### src/rtl/fb_scanout_pkg.sv
// Shared VGA 640x480@60 timing constants and RGB565 field positions for the
// framebuffer scanout path.
package fb_scanout_pkg;

  localparam int H_ACTIVE = 640;
  localparam int H_FP     = 16;
  localparam int H_SYNC   = 96;
  localparam int H_BP     = 48;
  localparam int V_ACTIVE = 480;
  localparam int V_FP     = 10;
  localparam int V_SYNC   = 2;
  localparam int V_BP     = 33;

  localparam int H_TOTAL = H_ACTIVE + H_FP + H_SYNC + H_BP;
  localparam int V_TOTAL = V_ACTIVE + V_FP + V_SYNC + V_BP;

  localparam int H_SYNC_START = H_ACTIVE + H_FP;
  localparam int H_SYNC_END   = H_SYNC_START + H_SYNC - 1;
  localparam int V_SYNC_START = V_ACTIVE + V_FP;
  localparam int V_SYNC_END   = V_SYNC_START + V_SYNC - 1;

  // RD_LATENCY must stay below CLK_DIV so fb_data settles before the next pixel tick.
  localparam int CLK_DIV    = 4;
  localparam int RD_LATENCY = 1;

  localparam int H_W    = 10;
  localparam int V_W    = 10;
  localparam int ADDR_W = 19;
  localparam int PIX_W  = 16;
  localparam int CH_W   = 4;

  // Top CH_W bits of each RGB565 field.
  localparam int R_MSB = 15;
  localparam int G_MSB = 10;
  localparam int B_MSB = 4;

  typedef struct packed {
    logic [CH_W-1:0] r;
    logic [CH_W-1:0] g;
    logic [CH_W-1:0] b;
  } rgb444_t;

endpackage

### src/rtl/fb_scanout_timing.sv
// Pixel-rate divider plus horizontal/vertical fetch counters; all status
// outputs are decoded from the registered counters.
module vga_timing
  import fb_scanout_pkg::*;
#(
  parameter int P_V_ACTIVE = V_ACTIVE,
  parameter int P_V_FP     = V_FP,
  parameter int P_V_SYNC   = V_SYNC,
  parameter int P_V_BP     = V_BP
) (
  input  logic           i_clk,
  input  logic           i_rstn,
  output logic           o_pix_en,
  output logic [H_W-1:0] o_h,
  output logic [V_W-1:0] o_v,
  output logic           o_active,
  output logic           o_hs,
  output logic           o_vs,
  output logic           o_in_vblank
);

  localparam int VT    = P_V_ACTIVE + P_V_FP + P_V_SYNC + P_V_BP;
  localparam int VS0   = P_V_ACTIVE + P_V_FP;
  localparam int VS1   = VS0 + P_V_SYNC - 1;
  localparam int DIV_W = (CLK_DIV > 1) ? $clog2(CLK_DIV) : 1;

  logic [DIV_W-1:0] r_div;
  logic [H_W-1:0]   r_h;
  logic [V_W-1:0]   r_v;
  logic             w_pix_en;
  logic             w_h_last;
  logic             w_v_last;

  assign w_pix_en = (r_div == DIV_W'(CLK_DIV - 1));
  assign w_h_last = (r_h == H_W'(H_TOTAL - 1));
  assign w_v_last = (r_v == V_W'(VT - 1));

  always_ff @(posedge i_clk or negedge i_rstn) begin
    if (!i_rstn) begin
      r_div <= '0;
      r_h   <= '0;
      r_v   <= '0;
    end else begin
      r_div <= w_pix_en ? '0 : r_div + 1'b1;
      if (w_pix_en) begin
        if (w_h_last) begin
          r_h <= '0;
          r_v <= w_v_last ? '0 : r_v + 1'b1;
        end else begin
          r_h <= r_h + 1'b1;
        end
      end
    end
  end

  assign o_pix_en    = w_pix_en;
  assign o_h         = r_h;
  assign o_v         = r_v;
  assign o_active    = (r_h < H_W'(H_ACTIVE)) && (r_v < V_W'(P_V_ACTIVE));
  assign o_hs        = !((r_h >= H_W'(H_SYNC_START)) && (r_h <= H_W'(H_SYNC_END)));
  assign o_vs        = !((r_v >= V_W'(VS0)) && (r_v <= V_W'(VS1)));
  assign o_in_vblank = (r_v >= V_W'(P_V_ACTIVE));

endmodule

### src/rtl/fb_scanout.sv
// Framebuffer scanout: address generation from the fetch counters, one pixel
// period of output registering for rgb/sync, and the frame_done pulse.
module fb_scanout
  import fb_scanout_pkg::*;
#(
  parameter int P_V_ACTIVE = V_ACTIVE,
  parameter int P_V_FP     = V_FP,
  parameter int P_V_SYNC   = V_SYNC,
  parameter int P_V_BP     = V_BP
) (
  input  logic              clk,
  input  logic              rstn,
  output logic [ADDR_W-1:0] fb_addr,
  input  logic [PIX_W-1:0]  fb_data,
  output logic [CH_W-1:0]   vga_r,
  output logic [CH_W-1:0]   vga_g,
  output logic [CH_W-1:0]   vga_b,
  output logic              vga_hs,
  output logic              vga_vs,
  output logic              frame_done,
  output logic              in_vblank
);

  logic           w_pix_en;
  logic [H_W-1:0] w_h;
  logic [V_W-1:0] w_v;
  logic           w_active;
  logic           w_hs;
  logic           w_vs;
  logic           w_in_vblank;

  vga_timing #(
    .P_V_ACTIVE (P_V_ACTIVE),
    .P_V_FP     (P_V_FP),
    .P_V_SYNC   (P_V_SYNC),
    .P_V_BP     (P_V_BP)
  ) u_timing (
    .i_clk       (clk),
    .i_rstn      (rstn),
    .o_pix_en    (w_pix_en),
    .o_h         (w_h),
    .o_v         (w_v),
    .o_active    (w_active),
    .o_hs        (w_hs),
    .o_vs        (w_vs),
    .o_in_vblank (w_in_vblank)
  );

  // Row base v*640 built as v*512 + v*128 so no multiplier is inferred.
  logic [ADDR_W-1:0] w_v_ext;
  logic [ADDR_W-1:0] w_row_base;

  assign w_v_ext    = ADDR_W'(w_v);
  assign w_row_base = (w_v_ext << 9) + (w_v_ext << 7);
  assign fb_addr    = w_active ? (w_row_base + ADDR_W'(w_h)) : '0;

  // The RGB565 LSBs below each 4-bit channel are intentionally dropped.
  logic w_unused_px;
  assign w_unused_px = ^{fb_data[11], fb_data[6:5], fb_data[0]};

  rgb444_t r_rgb;
  logic    r_hs_d1;
  logic    r_vs_d1;
  logic    r_frame_done;
  logic    w_frame_end;

  assign w_frame_end = w_pix_en && (w_h == H_W'(H_TOTAL - 1)) &&
                       (w_v == V_W'(P_V_ACTIVE - 1));

  // At each pixel tick the counters still hold the pixel whose data is on
  // fb_data, so gating with the current active flag keeps rgb and sync aligned.
  always_ff @(posedge clk or negedge rstn) begin
    if (!rstn) begin
      r_rgb        <= '0;
      r_hs_d1      <= 1'b1;
      r_vs_d1      <= 1'b1;
      r_frame_done <= 1'b0;
    end else begin
      r_frame_done <= w_frame_end;
      if (w_pix_en) begin
        r_hs_d1 <= w_hs;
        r_vs_d1 <= w_vs;
        if (w_active) begin
          r_rgb.r <= fb_data[R_MSB -: CH_W];
          r_rgb.g <= fb_data[G_MSB -: CH_W];
          r_rgb.b <= fb_data[B_MSB -: CH_W];
        end else begin
          r_rgb <= '0;
        end
      end
    end
  end

  assign vga_r      = r_rgb.r;
  assign vga_g      = r_rgb.g;
  assign vga_b      = r_rgb.b;
  assign vga_hs     = r_hs_d1;
  assign vga_vs     = r_vs_d1;
  assign frame_done = r_frame_done;
  assign in_vblank  = w_in_vblank;

endmodule

### config.mk
export PLATFORM = ihp-sg13g2
export DESIGN_NAME = fb_scanout
export DESIGN_NICKNAME = d
export VERILOG_FILES = /design/src/rtl/fb_scanout_pkg.sv /design/src/rtl/fb_scanout_timing.sv /design/src/rtl/fb_scanout.sv
export SDC_FILE = /design/constraint.sdc
export NUM_CORES = 1
export LEC_CHECK = 0
export ABC_AREA = 0
export BUFFER_PORTS_ARGS = -buffer_cell sg13g2_buf_2
export CAP_MARGIN = 10
export CORE_ASPECT_RATIO = 1.2
export CORE_UTILIZATION = 35
export CTS_CLUSTER_SIZE = 6
export DETAILED_ROUTE_END_ITERATION = 6
export PLACE_DENSITY_LB_ADDON = 0.12
export SLEW_MARGIN = 15
export SYNTH_ARGS = -nofsm -noshare
export SYNTH_HDL_FRONTEND = slang
export SYNTH_HIERARCHICAL = 1
export SYNTH_SLANG_ARGS = --single-unit
### constraint.sdc
create_clock -name clk -period 2.2 [get_ports clk]
set_input_delay 0.33 -clock clk [delete_from_list [all_inputs] [get_ports clk]]
set_output_delay 0.33 -clock clk [all_outputs]
set_load 0.02 [all_outputs]
### ihp-sg13g2_excerpts/config.mk
# Excerpt of ihp-sg13g2/config.mk
# A value set with ?= is a default, which the design's own settings replace.
export DONT_USE_CELLS += \
sg13g2_lgcp_1 \
sg13g2_sighold \
sg13g2_slgcp_1 \
sg13g2_dfrbp_2
export MIN_ROUTING_LAYER    ?= Metal2
export MAX_ROUTING_LAYER    ?= Metal5
### ihp-sg13g2_excerpts/tech.lef
# Excerpt of ihp-sg13g2/lef/sg13g2_tech.lef
LAYER Metal1
  TYPE ROUTING ;
  DIRECTION HORIZONTAL ;
  PITCH 0.42 ;
  WIDTH 0.16 ;
END Metal1
LAYER Metal2
  TYPE ROUTING ;
  DIRECTION VERTICAL ;
  PITCH 0.48 ;
  WIDTH 0.20 ;
END Metal2
LAYER Metal3
  TYPE ROUTING ;
  DIRECTION HORIZONTAL ;
  PITCH 0.42 ;
  WIDTH 0.20 ;
END Metal3
LAYER Metal4
  TYPE ROUTING ;
  DIRECTION VERTICAL ;
  PITCH 0.48 ;
  WIDTH 0.20 ;
END Metal4
LAYER Metal5
  TYPE ROUTING ;
  DIRECTION HORIZONTAL ;
  PITCH 0.42 ;
  WIDTH 0.20 ;
END Metal5
# Excerpt of ihp-sg13g2/lef/sg13g2_stdcell.lef
SITE CoreSite
  CLASS CORE ;
  SIZE 0.48 BY 3.78 ;
END CoreSite
### ihp-sg13g2_excerpts/setRC.tcl
# Excerpt of ihp-sg13g2/setRC.tcl
# kohm/um and pF/um, for estimates until the routed wires are extracted.
set_layer_rc -layer Metal2 -resistance 2.53519E-03 -capacitance 1.69121E-04
set_layer_rc -layer Metal3 -resistance 1.54329E-03 -capacitance 1.82832E-04
set_layer_rc -layer Metal4 -resistance 6.31424E-04 -capacitance 1.66454E-04
set_layer_rc -layer Metal5 -resistance 6.84051E-04 -capacitance 8.57431E-05
set_wire_rc -signal -resistance 2.07259E-03 -capacitance 1.73072E-04
set_wire_rc -clock -resistance 2.48603E-03 -capacitance 1.44812E-04
### ihp-sg13g2_excerpts/cells.lib
/* Excerpt of the cell library that the flow read, with its values unchanged. Cells: for some kinds
   of gate, the type with the most total area after synthesis (run 1). Some cells of the worst setup
   path after layout (run 1) are included. Delay tables are given for some arcs of that path, cut to
   the rows and columns near its slews and loads. Other cells, attributes and tables are omitted. */
/* ihp-sg13g2/lib/sg13g2_stdcell_typ_1p20V_25C.lib */
library (sg13g2_stdcell_typ_1p20V_25C) {
  delay_model : table_lookup;
  capacitive_load_unit (1,pf);
  leakage_power_unit : "1pW";
  time_unit : "1ns";
  voltage_unit : "1V";
  nom_temperature : 25;
  nom_voltage : 1.2;
  operating_conditions (sg13g2_stdcell_typ_1p20V_25C) {
    process : 1;
    temperature : 25;
    voltage : 1.2;
  }
  lu_table_template (TIMING_DELAY_7x7ds1) {
    variable_1 : input_net_transition;
    variable_2 : total_output_net_capacitance;
  }
  cell (sg13g2_buf_1) {
    area : 7.2576;
    pin (X) {
      direction : "output";
      function : "A";
      timing () {
        related_pin : "A";
        timing_sense : positive_unate;
        timing_type : combinational;
        cell_fall (TIMING_DELAY_7x7ds1) {
          index_1 ("0.0186, 0.0966, 0.174");
          index_2 ("0.0234, 0.039, 0.0648");
          values ( \
            "0.107891, 0.142774, 0.200168", \
            "0.142136, 0.177085, 0.234525", \
            "0.163464, 0.198522, 0.256115" \
          );
        }
      }
    }
    pin (A) {
      direction : "input";
      capacitance : 0.00226339;
      rise_capacitance : 0.00229273;
      fall_capacitance : 0.00223405;
    }
  }
  cell (sg13g2_dfrbpq_1) {
    area : 48.9888;
    cell_leakage_power : 510.516;
    pin (Q) {
      direction : "output";
      function : "IQ";
    }
    pin (CLK) {
      direction : "input";
      capacitance : 0.00276968;
      rise_capacitance : 0.00296935;
      fall_capacitance : 0.00253673;
    }
    pin (D) {
      direction : "input";
      capacitance : 0.00141962;
      rise_capacitance : 0.00140953;
      fall_capacitance : 0.00142972;
    }
    pin (RESET_B) {
      direction : "input";
      capacitance : 0.00508666;
      rise_capacitance : 0.00509659;
      fall_capacitance : 0.00507838;
    }
    ff (IQ,IQN) {
      clear : "RESET_B'";
      clocked_on : "CLK";
      next_state : "D";
    }
  }
  cell (sg13g2_nand3_1) {
    area : 9.072;
    cell_leakage_power : 87.1848;
    pin (Y) {
      direction : "output";
      function : "!(A*B*C)";
    }
    pin (A) {
      direction : "input";
      capacitance : 0.00287977;
      rise_capacitance : 0.00291574;
      fall_capacitance : 0.0028438;
    }
    pin (B) {
      direction : "input";
      capacitance : 0.00300949;
      rise_capacitance : 0.00311491;
      fall_capacitance : 0.00290407;
    }
    pin (C) {
      direction : "input";
      capacitance : 0.00297917;
      rise_capacitance : 0.00310025;
      fall_capacitance : 0.00285809;
    }
  }
  cell (sg13g2_nand4_1) {
    area : 10.8864;
    pin (Y) {
      direction : "output";
      function : "!(A*B*C*D)";
      timing () {
        related_pin : "C";
        timing_sense : negative_unate;
        timing_type : combinational;
        cell_fall (TIMING_DELAY_7x7ds1) {
          index_1 ("0.0186, 0.0966");
          index_2 ("0.001, 0.0234, 0.039");
          values ( \
            "0.0791897, 0.257114, 0.379621", \
            "0.10484, 0.287102, 0.410026" \
          );
        }
      }
    }
    pin (A) {
      direction : "input";
      capacitance : 0.00287103;
      rise_capacitance : 0.00290247;
      fall_capacitance : 0.00283958;
    }
    pin (B) {
      direction : "input";
      capacitance : 0.00301034;
      rise_capacitance : 0.00310698;
      fall_capacitance : 0.00291369;
    }
    pin (C) {
      direction : "input";
      capacitance : 0.00302907;
      rise_capacitance : 0.00313842;
      fall_capacitance : 0.00291972;
    }
    pin (D) {
      direction : "input";
      capacitance : 0.00299934;
      rise_capacitance : 0.00312127;
      fall_capacitance : 0.00287742;
    }
  }
  cell (sg13g2_nor2b_1) {
    area : 9.072;
    pin (Y) {
      direction : "output";
      function : "!(A+!B_N)";
      timing () {
        related_pin : "B_N";
        timing_sense : positive_unate;
        timing_type : combinational;
        cell_rise (TIMING_DELAY_7x7ds1) {
          index_1 ("0.0186, 0.0966");
          index_2 ("0.001, 0.0234, 0.039");
          values ( \
            "0.0718906, 0.203199, 0.292994", \
            "0.105429, 0.236985, 0.327056" \
          );
        }
      }
    }
    pin (A) {
      direction : "input";
      capacitance : 0.00292348;
      rise_capacitance : 0.00299738;
      fall_capacitance : 0.00284958;
    }
    pin (B_N) {
      direction : "input";
      capacitance : 0.00226593;
      rise_capacitance : 0.00229613;
      fall_capacitance : 0.00223574;
    }
  }
  cell (sg13g2_o21ai_1) {
    area : 9.072;
    cell_leakage_power : 126.64;
    pin (Y) {
      direction : "output";
      function : "!((A1+A2)*B1)";
      timing () {
        related_pin : "A1";
        timing_sense : negative_unate;
        timing_type : combinational;
        cell_rise (TIMING_DELAY_7x7ds1) {
          index_1 ("0.0186, 0.0966, 0.174");
          index_2 ("0.001, 0.0234");
          values ( \
            "0.0668415, 0.223627", \
            "0.0953483, 0.256032", \
            "0.113884, 0.283765" \
          );
        }
      }
    }
    pin (A1) {
      direction : "input";
      capacitance : 0.00337155;
      rise_capacitance : 0.00346418;
      fall_capacitance : 0.00327892;
    }
    pin (A2) {
      direction : "input";
      capacitance : 0.0033406;
      rise_capacitance : 0.00352754;
      fall_capacitance : 0.00315366;
    }
    pin (B1) {
      direction : "input";
      capacitance : 0.00320963;
      rise_capacitance : 0.00329962;
      fall_capacitance : 0.00311964;
    }
  }
  cell (sg13g2_xnor2_1) {
    area : 14.5152;
    cell_leakage_power : 194.767;
    pin (Y) {
      direction : "output";
      function : "!(A^B)";
    }
    pin (A) {
      direction : "input";
      capacitance : 0.00562179;
      rise_capacitance : 0.00565498;
      fall_capacitance : 0.0055886;
    }
    pin (B) {
      direction : "input";
      capacitance : 0.00508831;
      rise_capacitance : 0.00510961;
      fall_capacitance : 0.00506701;
    }
  }
}
### The excerpt's cells in the synthesized netlist (run 1)

Cells by type
* dfrbpq_1: count 37, area of all instances 1812.6 µm²
* xnor2_1: count 28, area of all instances 406.4 µm²
* o21ai_1: count 40, area of all instances 362.9 µm²
* nand3_1: count 25, area of all instances 226.8 µm²
* nand4_1: count 12, area of all instances 130.6 µm²
* buf_1: count 10, area of all instances 72.6 µm²
* nor2b_1: count 7, area of all instances 63.5 µm²
* types not in the excerpt (27): count 221, area of all instances 2015.7 µm²
* all cells: count 380, area of all instances 5091.1 µm²

### Slew, load and delay along the final worst setup path (run 1)

Extracted parasitics: loads include the wires, and delays are computed at the effective capacitance, not at the whole load.

* path type: register to output
* launch clock arrival: 0.2211 ns

Arcs
* dfrbpq_1: arc CLK->Q, edges rise->fall, input wire delay 0.0000 ns, input transition 0.0398 ns, load 0.0183 pF, cell delay 0.2067 ns
* buf_1: arc A->X, edges fall->fall, input wire delay 0.0002 ns, input transition 0.0640 ns, load 0.0363 pF, cell delay 0.1564 ns
* buf_2: arc A->X, edges fall->fall, input wire delay 0.0004 ns, input transition 0.1179 ns, load 0.0357 pF, cell delay 0.1515 ns
* nand2b_1: arc B->Y, edges fall->rise, input wire delay 0.0001 ns, input transition 0.0683 ns, load 0.0078 pF, cell delay 0.0658 ns
* a21o_1: arc B1->X, edges rise->rise, input wire delay 0.0001 ns, input transition 0.0531 ns, load 0.0083 pF, cell delay 0.0897 ns
* nor2b_1: arc B_N->Y, edges rise->rise, input wire delay 0.0001 ns, input transition 0.0475 ns, load 0.0039 pF, cell delay 0.1011 ns
* nand4_1: arc C->Y, edges rise->fall, input wire delay 0.0000 ns, input transition 0.0533 ns, load 0.0045 pF, cell delay 0.1186 ns
* o21ai_1: arc A1->Y, edges fall->rise, input wire delay 0.0000 ns, input transition 0.0914 ns, load 0.0153 pF, cell delay 0.1956 ns
* mux2_1: arc S->X, edges rise->fall, input wire delay 0.0003 ns, input transition 0.1815 ns, load 0.0035 pF, cell delay 0.2021 ns
* o21ai_1: arc B1->Y, edges fall->rise, input wire delay 0.0000 ns, input transition 0.0372 ns, load 0.0034 pF, cell delay 0.0405 ns
* buf_2: arc A->X, edges rise->rise, input wire delay 0.0000 ns, input transition 0.0783 ns, load 0.0221 pF, cell delay 0.1172 ns

* arrival: 1.6678 ns
* required time: 1.8700 ns
* setup slack: 0.2022 ns

==> impl_metrics.json, run 1 <==
{
  "period_share_pct": 90.8,
  "maxSlewHeadroom_pct": 90.0,
  "io_pins": 53,
  "via_per_inst": 5.81,
  "dpl.hpwl_mm": 8.35,
  "ys_seq_area_share_pct": 35.6,
  "clk_pin_slew_ns": 0.04,
  "vias": 2694,
  "fin_crit_ns": 2.00,
  "antenna_found_initial": 0,
  "synth_area_leaders": "dfrbpq_1 36%, xnor2_1 8.0%, o21ai_1 7.1%, nand3_1 4.5%, nand2_1 4.4%",
  "power_switching_uw": 187,
  "clock_skew_ns": 0.00564,
  "synth_comb_area_leader": "simple AND/OR/NAND/NOR gates",
  "postSynthCellCount": 380,
  "clk_latency_ns": 0.23,
  "yosys.area_share.simple_pct": 32.0,
  "yosysTopAreaCellShare_pct": 35.6,
  "dr.pass1.iters": 4,
  "fin_nets": 481,
  "fmax_mhz": 501,
  "drv_fanout": 0,
  "antenna_left": 0,
  "synth.area.mux_share_pct": 1.07,
  "n_tap_cell": 0,
  "combPwrFrac_pct": 3.1,
  "drc": 0,
  "cts_sinks": 37,
  "gp_congestion": 0.506,
  "route.metal3.wl_mm": 4.69,
  "synth_area_um2": 5090,
  "rsz0062_at_grt": "no",
  "drt-total-wl_mm": 10.5,
  "synth-xor-area-share_pct": 9.69,
  "htree_num_levels": 3,
  "crit_fanout": 8,
  "worst_slew_pin_slew_ns": 0.251,
  "drv_slew": 0,
  "clk_path_buf_depth": 2,
  "die_x_um": 145,
  "hold_buffers": 0,
  "fin_util_pct": 41.3,
  "die_height_um": 167,
  "port_buffers": 48,
  "p_per_area_nw_per_um2": 217,
  "setup_slack_ns": 0.202,
  "core-area_um2": 14100,
  "metal2Wirelength_mm": 5.78,
  "grt_max_degree": 9,
  "cts_buffers": 9,
  "switching_share_pct": 14.8,
  "grt-ovfl-total": 0,
  "power_frac_clock_pct": 25.0,
  "setup_viol": 0,
  "setup.worst_path.start_class": "register",
  "syn_area_per_cell_um2": 13.4,
  "critical_path_class": "register to output port",
  "seqPwrFrac_pct": 71.9,
  "area_growth_pct": 14.0,
  "dp_slack_ns": 0.373,
  "hold_viol_final": 0,
  "hp-class": "input pin to register",
  "yosysTopAreaCell": "dfrbpq_1",
  "track_usage_pct": 6.04,
  "die_area_um2": 24200,
  "rows": 34,
  "r2r_cells": 7,
  "status": "complete, no violations",
  "wl_metal4_um": 55,
  "drv_cap": 0,
  "ir_drop_uv": 2390,
  "ys_seq_elements": 37,
  "yosysWarningCount": 4,
  "cts_root_buf": "buf_4",
  "arrival_ns": 1.67,
  "required_ns": 1.87,
  "diodes": 0,
  "wire_per_inst_um": 22.7,
  "hold_path_depth": 3,
  "ys_types": 34,
  "cp-end-kind": "output port",
  "layout-drive-gt1-share_pct": 14.7,
  "grt_pass1_wl_mm": 17.0,
  "cts_tree": "built",
  "grt_pass1_vias": 2720,
  "cellInternalPower_uw": 1070,
  "start_util_pct": 36.2,
  "setup_tns_ns": 0,
  "drtIter0Drc": 76,
  "r2r_slack_ns": 0.78,
  "leakage_uw": 0.529,
  "synth.net_count": 398,
  "synth_compound_area_share_pct": 14.4
}
what timing repair did:
item	CTS	global route
setup buffers	0	2
endpoints found under the setup margin	0	5
resized for setup	0	3
cells by family (layout without fill, tap and decap cells):
logic type	count (synthesis)	count (layout)
AO/OA/AOI/OAI	76	76
XOR/XNOR	34	34
buffers and inverters	51	135
flip-flops	37	37
multiplexers	3	3
AND/OR/NAND/NOR	179	179
cells in the final DEF, fill, tap and decap left out, types with 2 or more instances in the layout:
cell	Yosys	layout
and2_1	16	16
nor4_2	2	2
and3_1	2	2
xnor2_1	28	28
a221oi_1	3	3
nor3_1	13	13
nor2_2	2	2
nor4_1	4	4
xor2_1	6	6
o21ai_1	40	40
nand3b_1	2	2
nor2_1	30	30
buf_2	7	51
or2_1	4	4
or3_1	5	5
nand3_1	25	25
nand2_1	31	31
a21o_1	6	6
inv_1	31	34
a22oi_1	3	3
buf_1	10	41
a21oi_1	24	24
dfrbpq_1	37	36
nand4_1	12	12
nor2b_1	7	7
mux2_1	3	3
nand2b_1	19	19
buf_4	1	9
path summary, 6_finish.rpt:
kind | startpoint | endpoint
max | u_timing/o_v[5] | fb_addr[18]
min | fb_data[2] | vga_b[1]
max reg2reg | u_timing/o_h[9] | vga_r[2]
min reg2reg | u_timing/r_div[1] | u_timing/r_div[1]
max in group asynchronous | rstn | vga_vs
min in group asynchronous | rstn | u_timing/o_v[0]
flip-flops by register name (all words and copies together) (netlist names):
| signal | flops |
|---|---|
| frame_done | 1 |
| u_timing/o_v | 10 |
| vga_r | 4 |
| vga_vs | 1 |
| u_timing/o_h | 10 |
| vga_hs | 1 |
| vga_b | 4 |
| u_timing/r_div | 2 |
| vga_g | 4 |
area by class of cell:
class | instances | area, um2
Fill cell | 941 | 8260
Multi-Input combinational cell | 292 | 2910
Sequential cell | 37 | 1810
Timing Repair Buffer | 92 | 760
Inverter | 31 | 169
Clock buffer | 9 | 131
Clock inverter | 3 | 16.3
worst max-delay path: stages (launching register included):
cell      delay (ns)
dfrbpq_1        0.21
buf_1           0.16
buf_2           0.15
nand2b_1        0.07
a21o_1          0.09
nor2b_1         0.10
nand4_1         0.12
o21ai_1         0.20
mux2_1          0.20
o21ai_1         0.04
buf_2           0.12
stage by stage:
step	hold WS [ns]	total power, uW	area (um2)	cells
after global routing	0.256	1310	5800	464
final	0.275	1260	5800	464
after CTS	0.264	1280	5780	462
after floorplan	0.259	928	5090	380
after detailed placement	0.279	957	5640	450
after global placement	0.270	957	5640	450
power groups by stage:
stage          Clock [uW]  Combinational, uW  Sequential (uW)
6_report              315               39.6              907
5_1_grt               357               43.8              906
4_1_cts               329               40.9              906
3_5_place_dp            0               40.7              917
3_3_place_gp            0               40.1              917
2_1_floorplan           0               4.77              924
routing by layer:
metal | global-route usage (%) | part of all wire [%] | up-vias
Metal1 | - | - | 1481
Metal2 | 15.6 | 55 | 1195
Metal3 | 9.31 | 45 | 18
Metal4 | 0 | 0.52 | 0
Metal5 | 0 | 0 | -
synthesized netlist by cell type, drive strengths merged:
cell type,count
a21o,6
a21oi,24
a221oi,3
a22oi,3
and2,16
and3,2
and4,1
buf,20
dfrbpq,37
inv,31
mux2,3
nand2,31
nand2b,20
nand3,25
nand3b,2
nand4,12
nor2,32
nor2b,8
nor3,14
nor4,6
o21ai,40
or2,4
or3,5
or4,1
xnor2,28
xor2,6
Power figures use the tool's default switching activity.
==> run 2: changes to the inputs <==
CTS_BUF_LIST = sg13g2_buf_4 sg13g2_buf_8   (was unset)
clock period = 2.1 ns   (was 2.2 ns; I/O delays follow)
==> run 2 against run 1 <==
  * Worst setup slack got worse by 0.057 ns
  * First-iteration DRC count increased by 38%
  * Combinational power rose by 3%
  * Non-clock buffer count fell by 2
  * Clock skew grew 0.0024 ns
  * Sequential power increased by 4.7%
  * Register-to-register slack got worse by 0.19 ns
  * Critical path depth down 1
  * Flip-flop and latch count unchanged
  * Critical path type unchanged
  * Largest power group unchanged
  * Highest routed layer unchanged
==> impl_metrics.json, run 2 (same netlist as run 1, synthesis figures left out) <==
{
  "status": "complete, no violations",
  "r2r_cells": 8,
  "core-area_um2": 14100,
  "final_cell_mix": "59 x buf_2, 40 x o21ai_1, 34 x inv_1, 34 x dfrbpq_1, 31 x nand2_1",
  "cts_buffers": 9,
  "port_buffers": 48,
  "path_cells": "xor2_1, and4_1, nor3_1, nor4_2, o21ai_1, buf_2, mux2_1, o21ai_1, buf_2",
  "required_ns": 1.78,
  "dr.pass1.iters": 4,
  "min-delay-start": "fb_data[12]",
  "drv_slew": 0,
  "slowest_delay_ns": 0.23,
  "hp-class": "input pin to register",
  "rows": 34,
  "crit_fanout": 6,
  "setup.worst_path.start_class": "register",
  "grt_max_degree": 9,
  "drtIter0Drc": 105,
  "critPathSlowestCell": "dfrbpq_2",
  "antenna_left": 0,
  "clk_path_buf_depth": 2,
  "cp-end-kind": "output port",
  "setup_slack_ns": 0.145,
  "period_share_pct": 93.1,
  "seqPwrFrac_pct": 71.6,
  "final_common_cell": "buf_2",
  "worst_slew_pin_slew_ns": 0.242,
  "cts_sinks": 37,
  "antenna_found_initial": 0,
  "track_usage_pct": 6.08,
  "vias": 2715,
  "leakage_uw": 0.528,
  "die_area_um2": 24200,
  "layout-drive-gt1-share_pct": 17.7,
  "start_util_pct": 36.2,
  "die_x_um": 145,
  "grt_pass1_wl_mm": 17.1,
  "htree_num_levels": 3,
  "cellInternalPower_uw": 1120,
  "combPwrFrac_pct": 3.1,
  "io_pins": 53,
  "ir_drop_uv": 2460,
  "wire_per_inst_um": 22.6,
  "hold_ws_ns": 0.254,
  "power_switching_uw": 201,
  "drv_fanout": 0,
  "power_frac_clock_pct": 25.3,
  "cts_root_buf": "buf_4",
  "hold_buffers": 0,
  "area_growth_pct": 14.5,
  "fin_nets": 479,
  "gp_congestion": 0.498,
  "switching_share_pct": 15.2,
  "die_height_um": 167,
  "n_tap_cell": 0,
  "clock_skew_ns": 0.00803,
  "route.metal3.wl_mm": 4.68,
  "hold_path_depth": 3,
  "diodes": 0,
  "metal2Wirelength_mm": 5.62,
  "maxSlewHeadroom_pct": 90.3,
  "fin_crit_ns": 1.96,
  "via_per_inst": 5.88,
  "rsz0062_at_grt": "no",
  "grt-ovfl-total": 0,
  "drc": 0,
  "crit_family": "simple AND/OR/NAND/NOR gates",
  "rr_startpoint": "u_timing/o_v[7]",
  "dp_slack_ns": 0.277,
  "hold_viol_final": 0,
  "cts_tree": "built",
  "critical_path_class": "register to output port",
  "drt-total-wl_mm": 10.4,
  "totalPowerFinal_uw": 1330,
  "setup_viol": 0,
  "place_area_um2": 5630,
  "startpoint": "u_timing/o_v[2]",
  "path_buf_inv": 2,
  "wl_metal4_um": 156,
  "setup_tns_ns": 0,
  "p_per_area_nw_per_um2": 227,
  "fmax_mhz": 511,
  "arrival_ns": 1.64,
  "grt_pass1_vias": 2772,
  "dpl.hpwl_mm": 8.29,
  "clk_pin_slew_ns": 0.05,
  "drv_cap": 0,
  "clk_latency_ns": 0.23,
  "critical_path_depth": 9,
  "post-route-cell-area_um2": 5830
}
==> run 2: cell types whose count changed in the layout (fill, tap and decap cells not counted), moves of 2 or more <==
cell and change:
dfrbpq_1 -2, dfrbpq_2 +2, buf_2 +8, buf_1 -11
==> run 2: through the flow <==
stage / cells / util [%]
global placement: 449 / 40.0
global route: 462 / 41.4
detailed placement: 449 / 40.0
floorplan: 380 / -
finish: 462 / 41.4
CTS: 461 / 41.1
==> run 2: path summary, 6_finish.rpt <==
| path | end | slack (ns) |
|---|---|---|
| max | fb_addr[18] | 0.14 |
| min | vga_r[0] | 0.25 |
| max reg2reg | vga_b[0] | 0.59 |
| min reg2reg | u_timing/r_div[0] | 0.29 |
| max in group asynchronous | vga_hs | 1.22 |
| min in group asynchronous | u_timing/o_v[5] | 0.30 |
==> run 2: worst register-to-register path: cells and delay by family, from the launching register on <==
family                 cells  stage delay (ns)
buffers and inverters      3             0.55
AOI/OAI and AO/OA          1             0.06
DFF                        1             0.24
and+or+nand+nor            4             0.53
==> run 2: metal layers <==
metal | GRT usage, % | up-vias | share of wire, %
Metal4 | 0 | 0 | 1.5
Metal3 | 9.61 | 27 | 45
Metal5 | 0 | - | 0
Metal1 | - | 1478 | -
Metal2 | 15.4 | 1210 | 54
==> run 2: layout make-up <==
type	count	area, um2
multi-input combinational	292	2930
inverter	31	169
sequential	37	1820
clock buffer	9	131
clock inverter	3	16.3
timing repair buffer	90	767
fill	941	8240
==> run 2: power groups by stage <==
stage / sequential [uW] / clock (uW) / combinational [uW]
after floorplan: 968 / 0 / 4.99
after global placement: 960 / 0 / 41.5
after detailed placement: 961 / 0 / 41.4
after CTS: 949 / 349 / 41.9
after global routing: 949 / 378 / 45.4
final: 950 / 336 / 40.6
==> run 2: timing repair <==
item	in CTS	in global routing
setup buffers	0	1
endpoints found under the setup margin	0	6
gates resized for setup	0	15
hold endpoints to repair	0	0
==> run 3: changes to the inputs <==
SETUP_SLACK_MARGIN = 0.5   (was unset)
==> run 3 against run 2 <==
  * Count of clock-buffer cells in the layout did not move
  * Combinational power fell by 1%
  * Design area rose by 6.9%
  * Worst setup slack improved by 0.072 ns
  * Global-route usage barely moved
  * Largest cell class unchanged
==> impl_metrics.json, run 3 (same netlist as run 1, synthesis figures left out) <==
{
  "die_height_um": 167,
  "drc": 0,
  "r2r_cells": 6,
  "worst_slew_pin_slew_ns": 0.230,
  "htree_num_levels": 3,
  "grt_pass1_vias": 2773,
  "cts_tree": "built",
  "r2r_slack_ns": 0.69,
  "grt-ovfl-total": 0,
  "drv_cap": 0,
  "area_growth_pct": 22.5,
  "hold_viol_final": 0,
  "p_per_area_nw_per_um2": 212,
  "diodes": 0,
  "final_common_cell": "buf_2",
  "io_pins": 53,
  "critical_path_class": "register to output port",
  "hold_ws_ns": 0.257,
  "wire_per_inst_um": 22.2,
  "grt_pass1_wl_mm": 17.3,
  "antenna_left": 0,
  "layout-drive-gt1-share_pct": 23.3,
  "required_ns": 1.78,
  "holdPathEnd": "vga_r[2]",
  "setup_slack_ns": 0.217,
  "grt_max_degree": 9,
  "clk_latency_ns": 0.22,
  "track_usage_pct": 6.09,
  "cts_buffers": 9,
  "maxSlewHeadroom_pct": 90.8,
  "setup_tns_ns": 0,
  "dr.pass1.iters": 4,
  "drtIter0Drc": 145,
  "final_cell_mix": "59 x buf_2, 40 x o21ai_1, 34 x buf_1",
  "gp_congestion": 0.481,
  "cp-end-kind": "output port",
  "clk_pin_slew_ns": 0.04,
  "regToRegEndpoint": "u_timing/o_v[8]",
  "crit_fanout": 8,
  "via_per_inst": 5.77,
  "dpl.hpwl_mm": 8.25,
  "cts_sinks": 37,
  "antenna_found_initial": 0,
  "n_tap_cell": 0,
  "core-area_um2": 14100,
  "fin_crit_ns": 1.88,
  "dp_slack_ns": 0.269,
  "fmax_mhz": 531,
  "startpoint": "u_timing/o_v[3]",
  "cts_root_buf": "buf_4",
  "drv_slew": 0,
  "port_buffers": 48,
  "rsz0062_at_grt": "yes",
  "min-delay-start": "fb_data[14]",
  "die_x_um": 145,
  "start_util_pct": 36.2,
  "arrival_ns": 1.57,
  "rows": 34,
  "clk_path_buf_depth": 2,
  "vias": 2768,
  "status": "complete, no violations",
  "setup_viol": 0,
  "clock_skew_ns": 0.00659,
  "ir_drop_uv": 3440,
  "period_share_pct": 89.7,
  "hold_path_depth": 3,
  "setup.worst_path.start_class": "register",
  "leakage_uw": 0.508,
  "drt-total-wl_mm": 10.7,
  "drv_fanout": 0,
  "hold_buffers": 0,
  "rr_startpoint": "u_timing/o_v[1]",
  "hp-class": "input pin to register",
  "fin_nets": 497,
  "die_area_um2": 24200
}
==> run 3: worst max path at each step <==
stage,end,slack (ns),cells past startpoint
6_report,fb_addr[18],0.22,10
2_1_floorplan,fb_addr[15],0.51,7
5_1_grt,fb_addr[18],0.11,10
3_5_place_dp,fb_addr[15],0.27,10
4_1_cts,fb_addr[18],0.21,9
3_3_place_gp,fb_addr[15],0.29,10
==> run 3: report_power, final <==
group          internal (uW)  switching [uW]
registers                947            3.27
clock network            162             171
logic                   16.1            24.1
total                   1120             198
==> run 3: what timing repair did <==
action | 4_1_cts | 5_1_grt
setup buffers | 16 | 5
endpoints found under the setup margin | 19 | 19
cloned | 0 | 0
gates resized for setup | 45 | 15
pin swaps | 11 | 6
==> run 3: per-layer routing <==
layer	global-route usage (%)	vias to the layer above	wire [um]
Metal5	0	-	0
Metal2	17.0	1209	6370
Metal4	0	0	234
Metal3	8.43	42	4070
Metal1	-	1517	-
==> run 3: critical path: stages (launching register included) <==
cell      delay (ns)
dfrbpq_1        0.20
buf_8           0.09
buf_8           0.08
o21ai_1         0.09
a21o_1          0.13
nor2b_2         0.11
nand4_1         0.09
o21ai_1         0.19
mux2_1          0.20
o21ai_1         0.04
buf_2           0.12
==> run 3: area by class of cell <==
type,instances,area (um2)
Fill cell,940,7830
Multi-Input combinational cell,292,2980
Clock inverter,3,16.3
Sequential cell,37,1830
Timing Repair Buffer,108,1110
Clock buffer,9,131
Inverter,31,174
==> run 3: per-stage QoR <==
step                      cells  power (uW)  util [%]  cell area, um2
after detailed placement    447        1000      40.0            5620
after global placement      447        1000      40.0            5620
after global routing        480        1370      44.3            6230
after CTS                   475        1340      43.5            6120
after floorplan             380         973         -            5090
final                       480        1320      44.3            6230
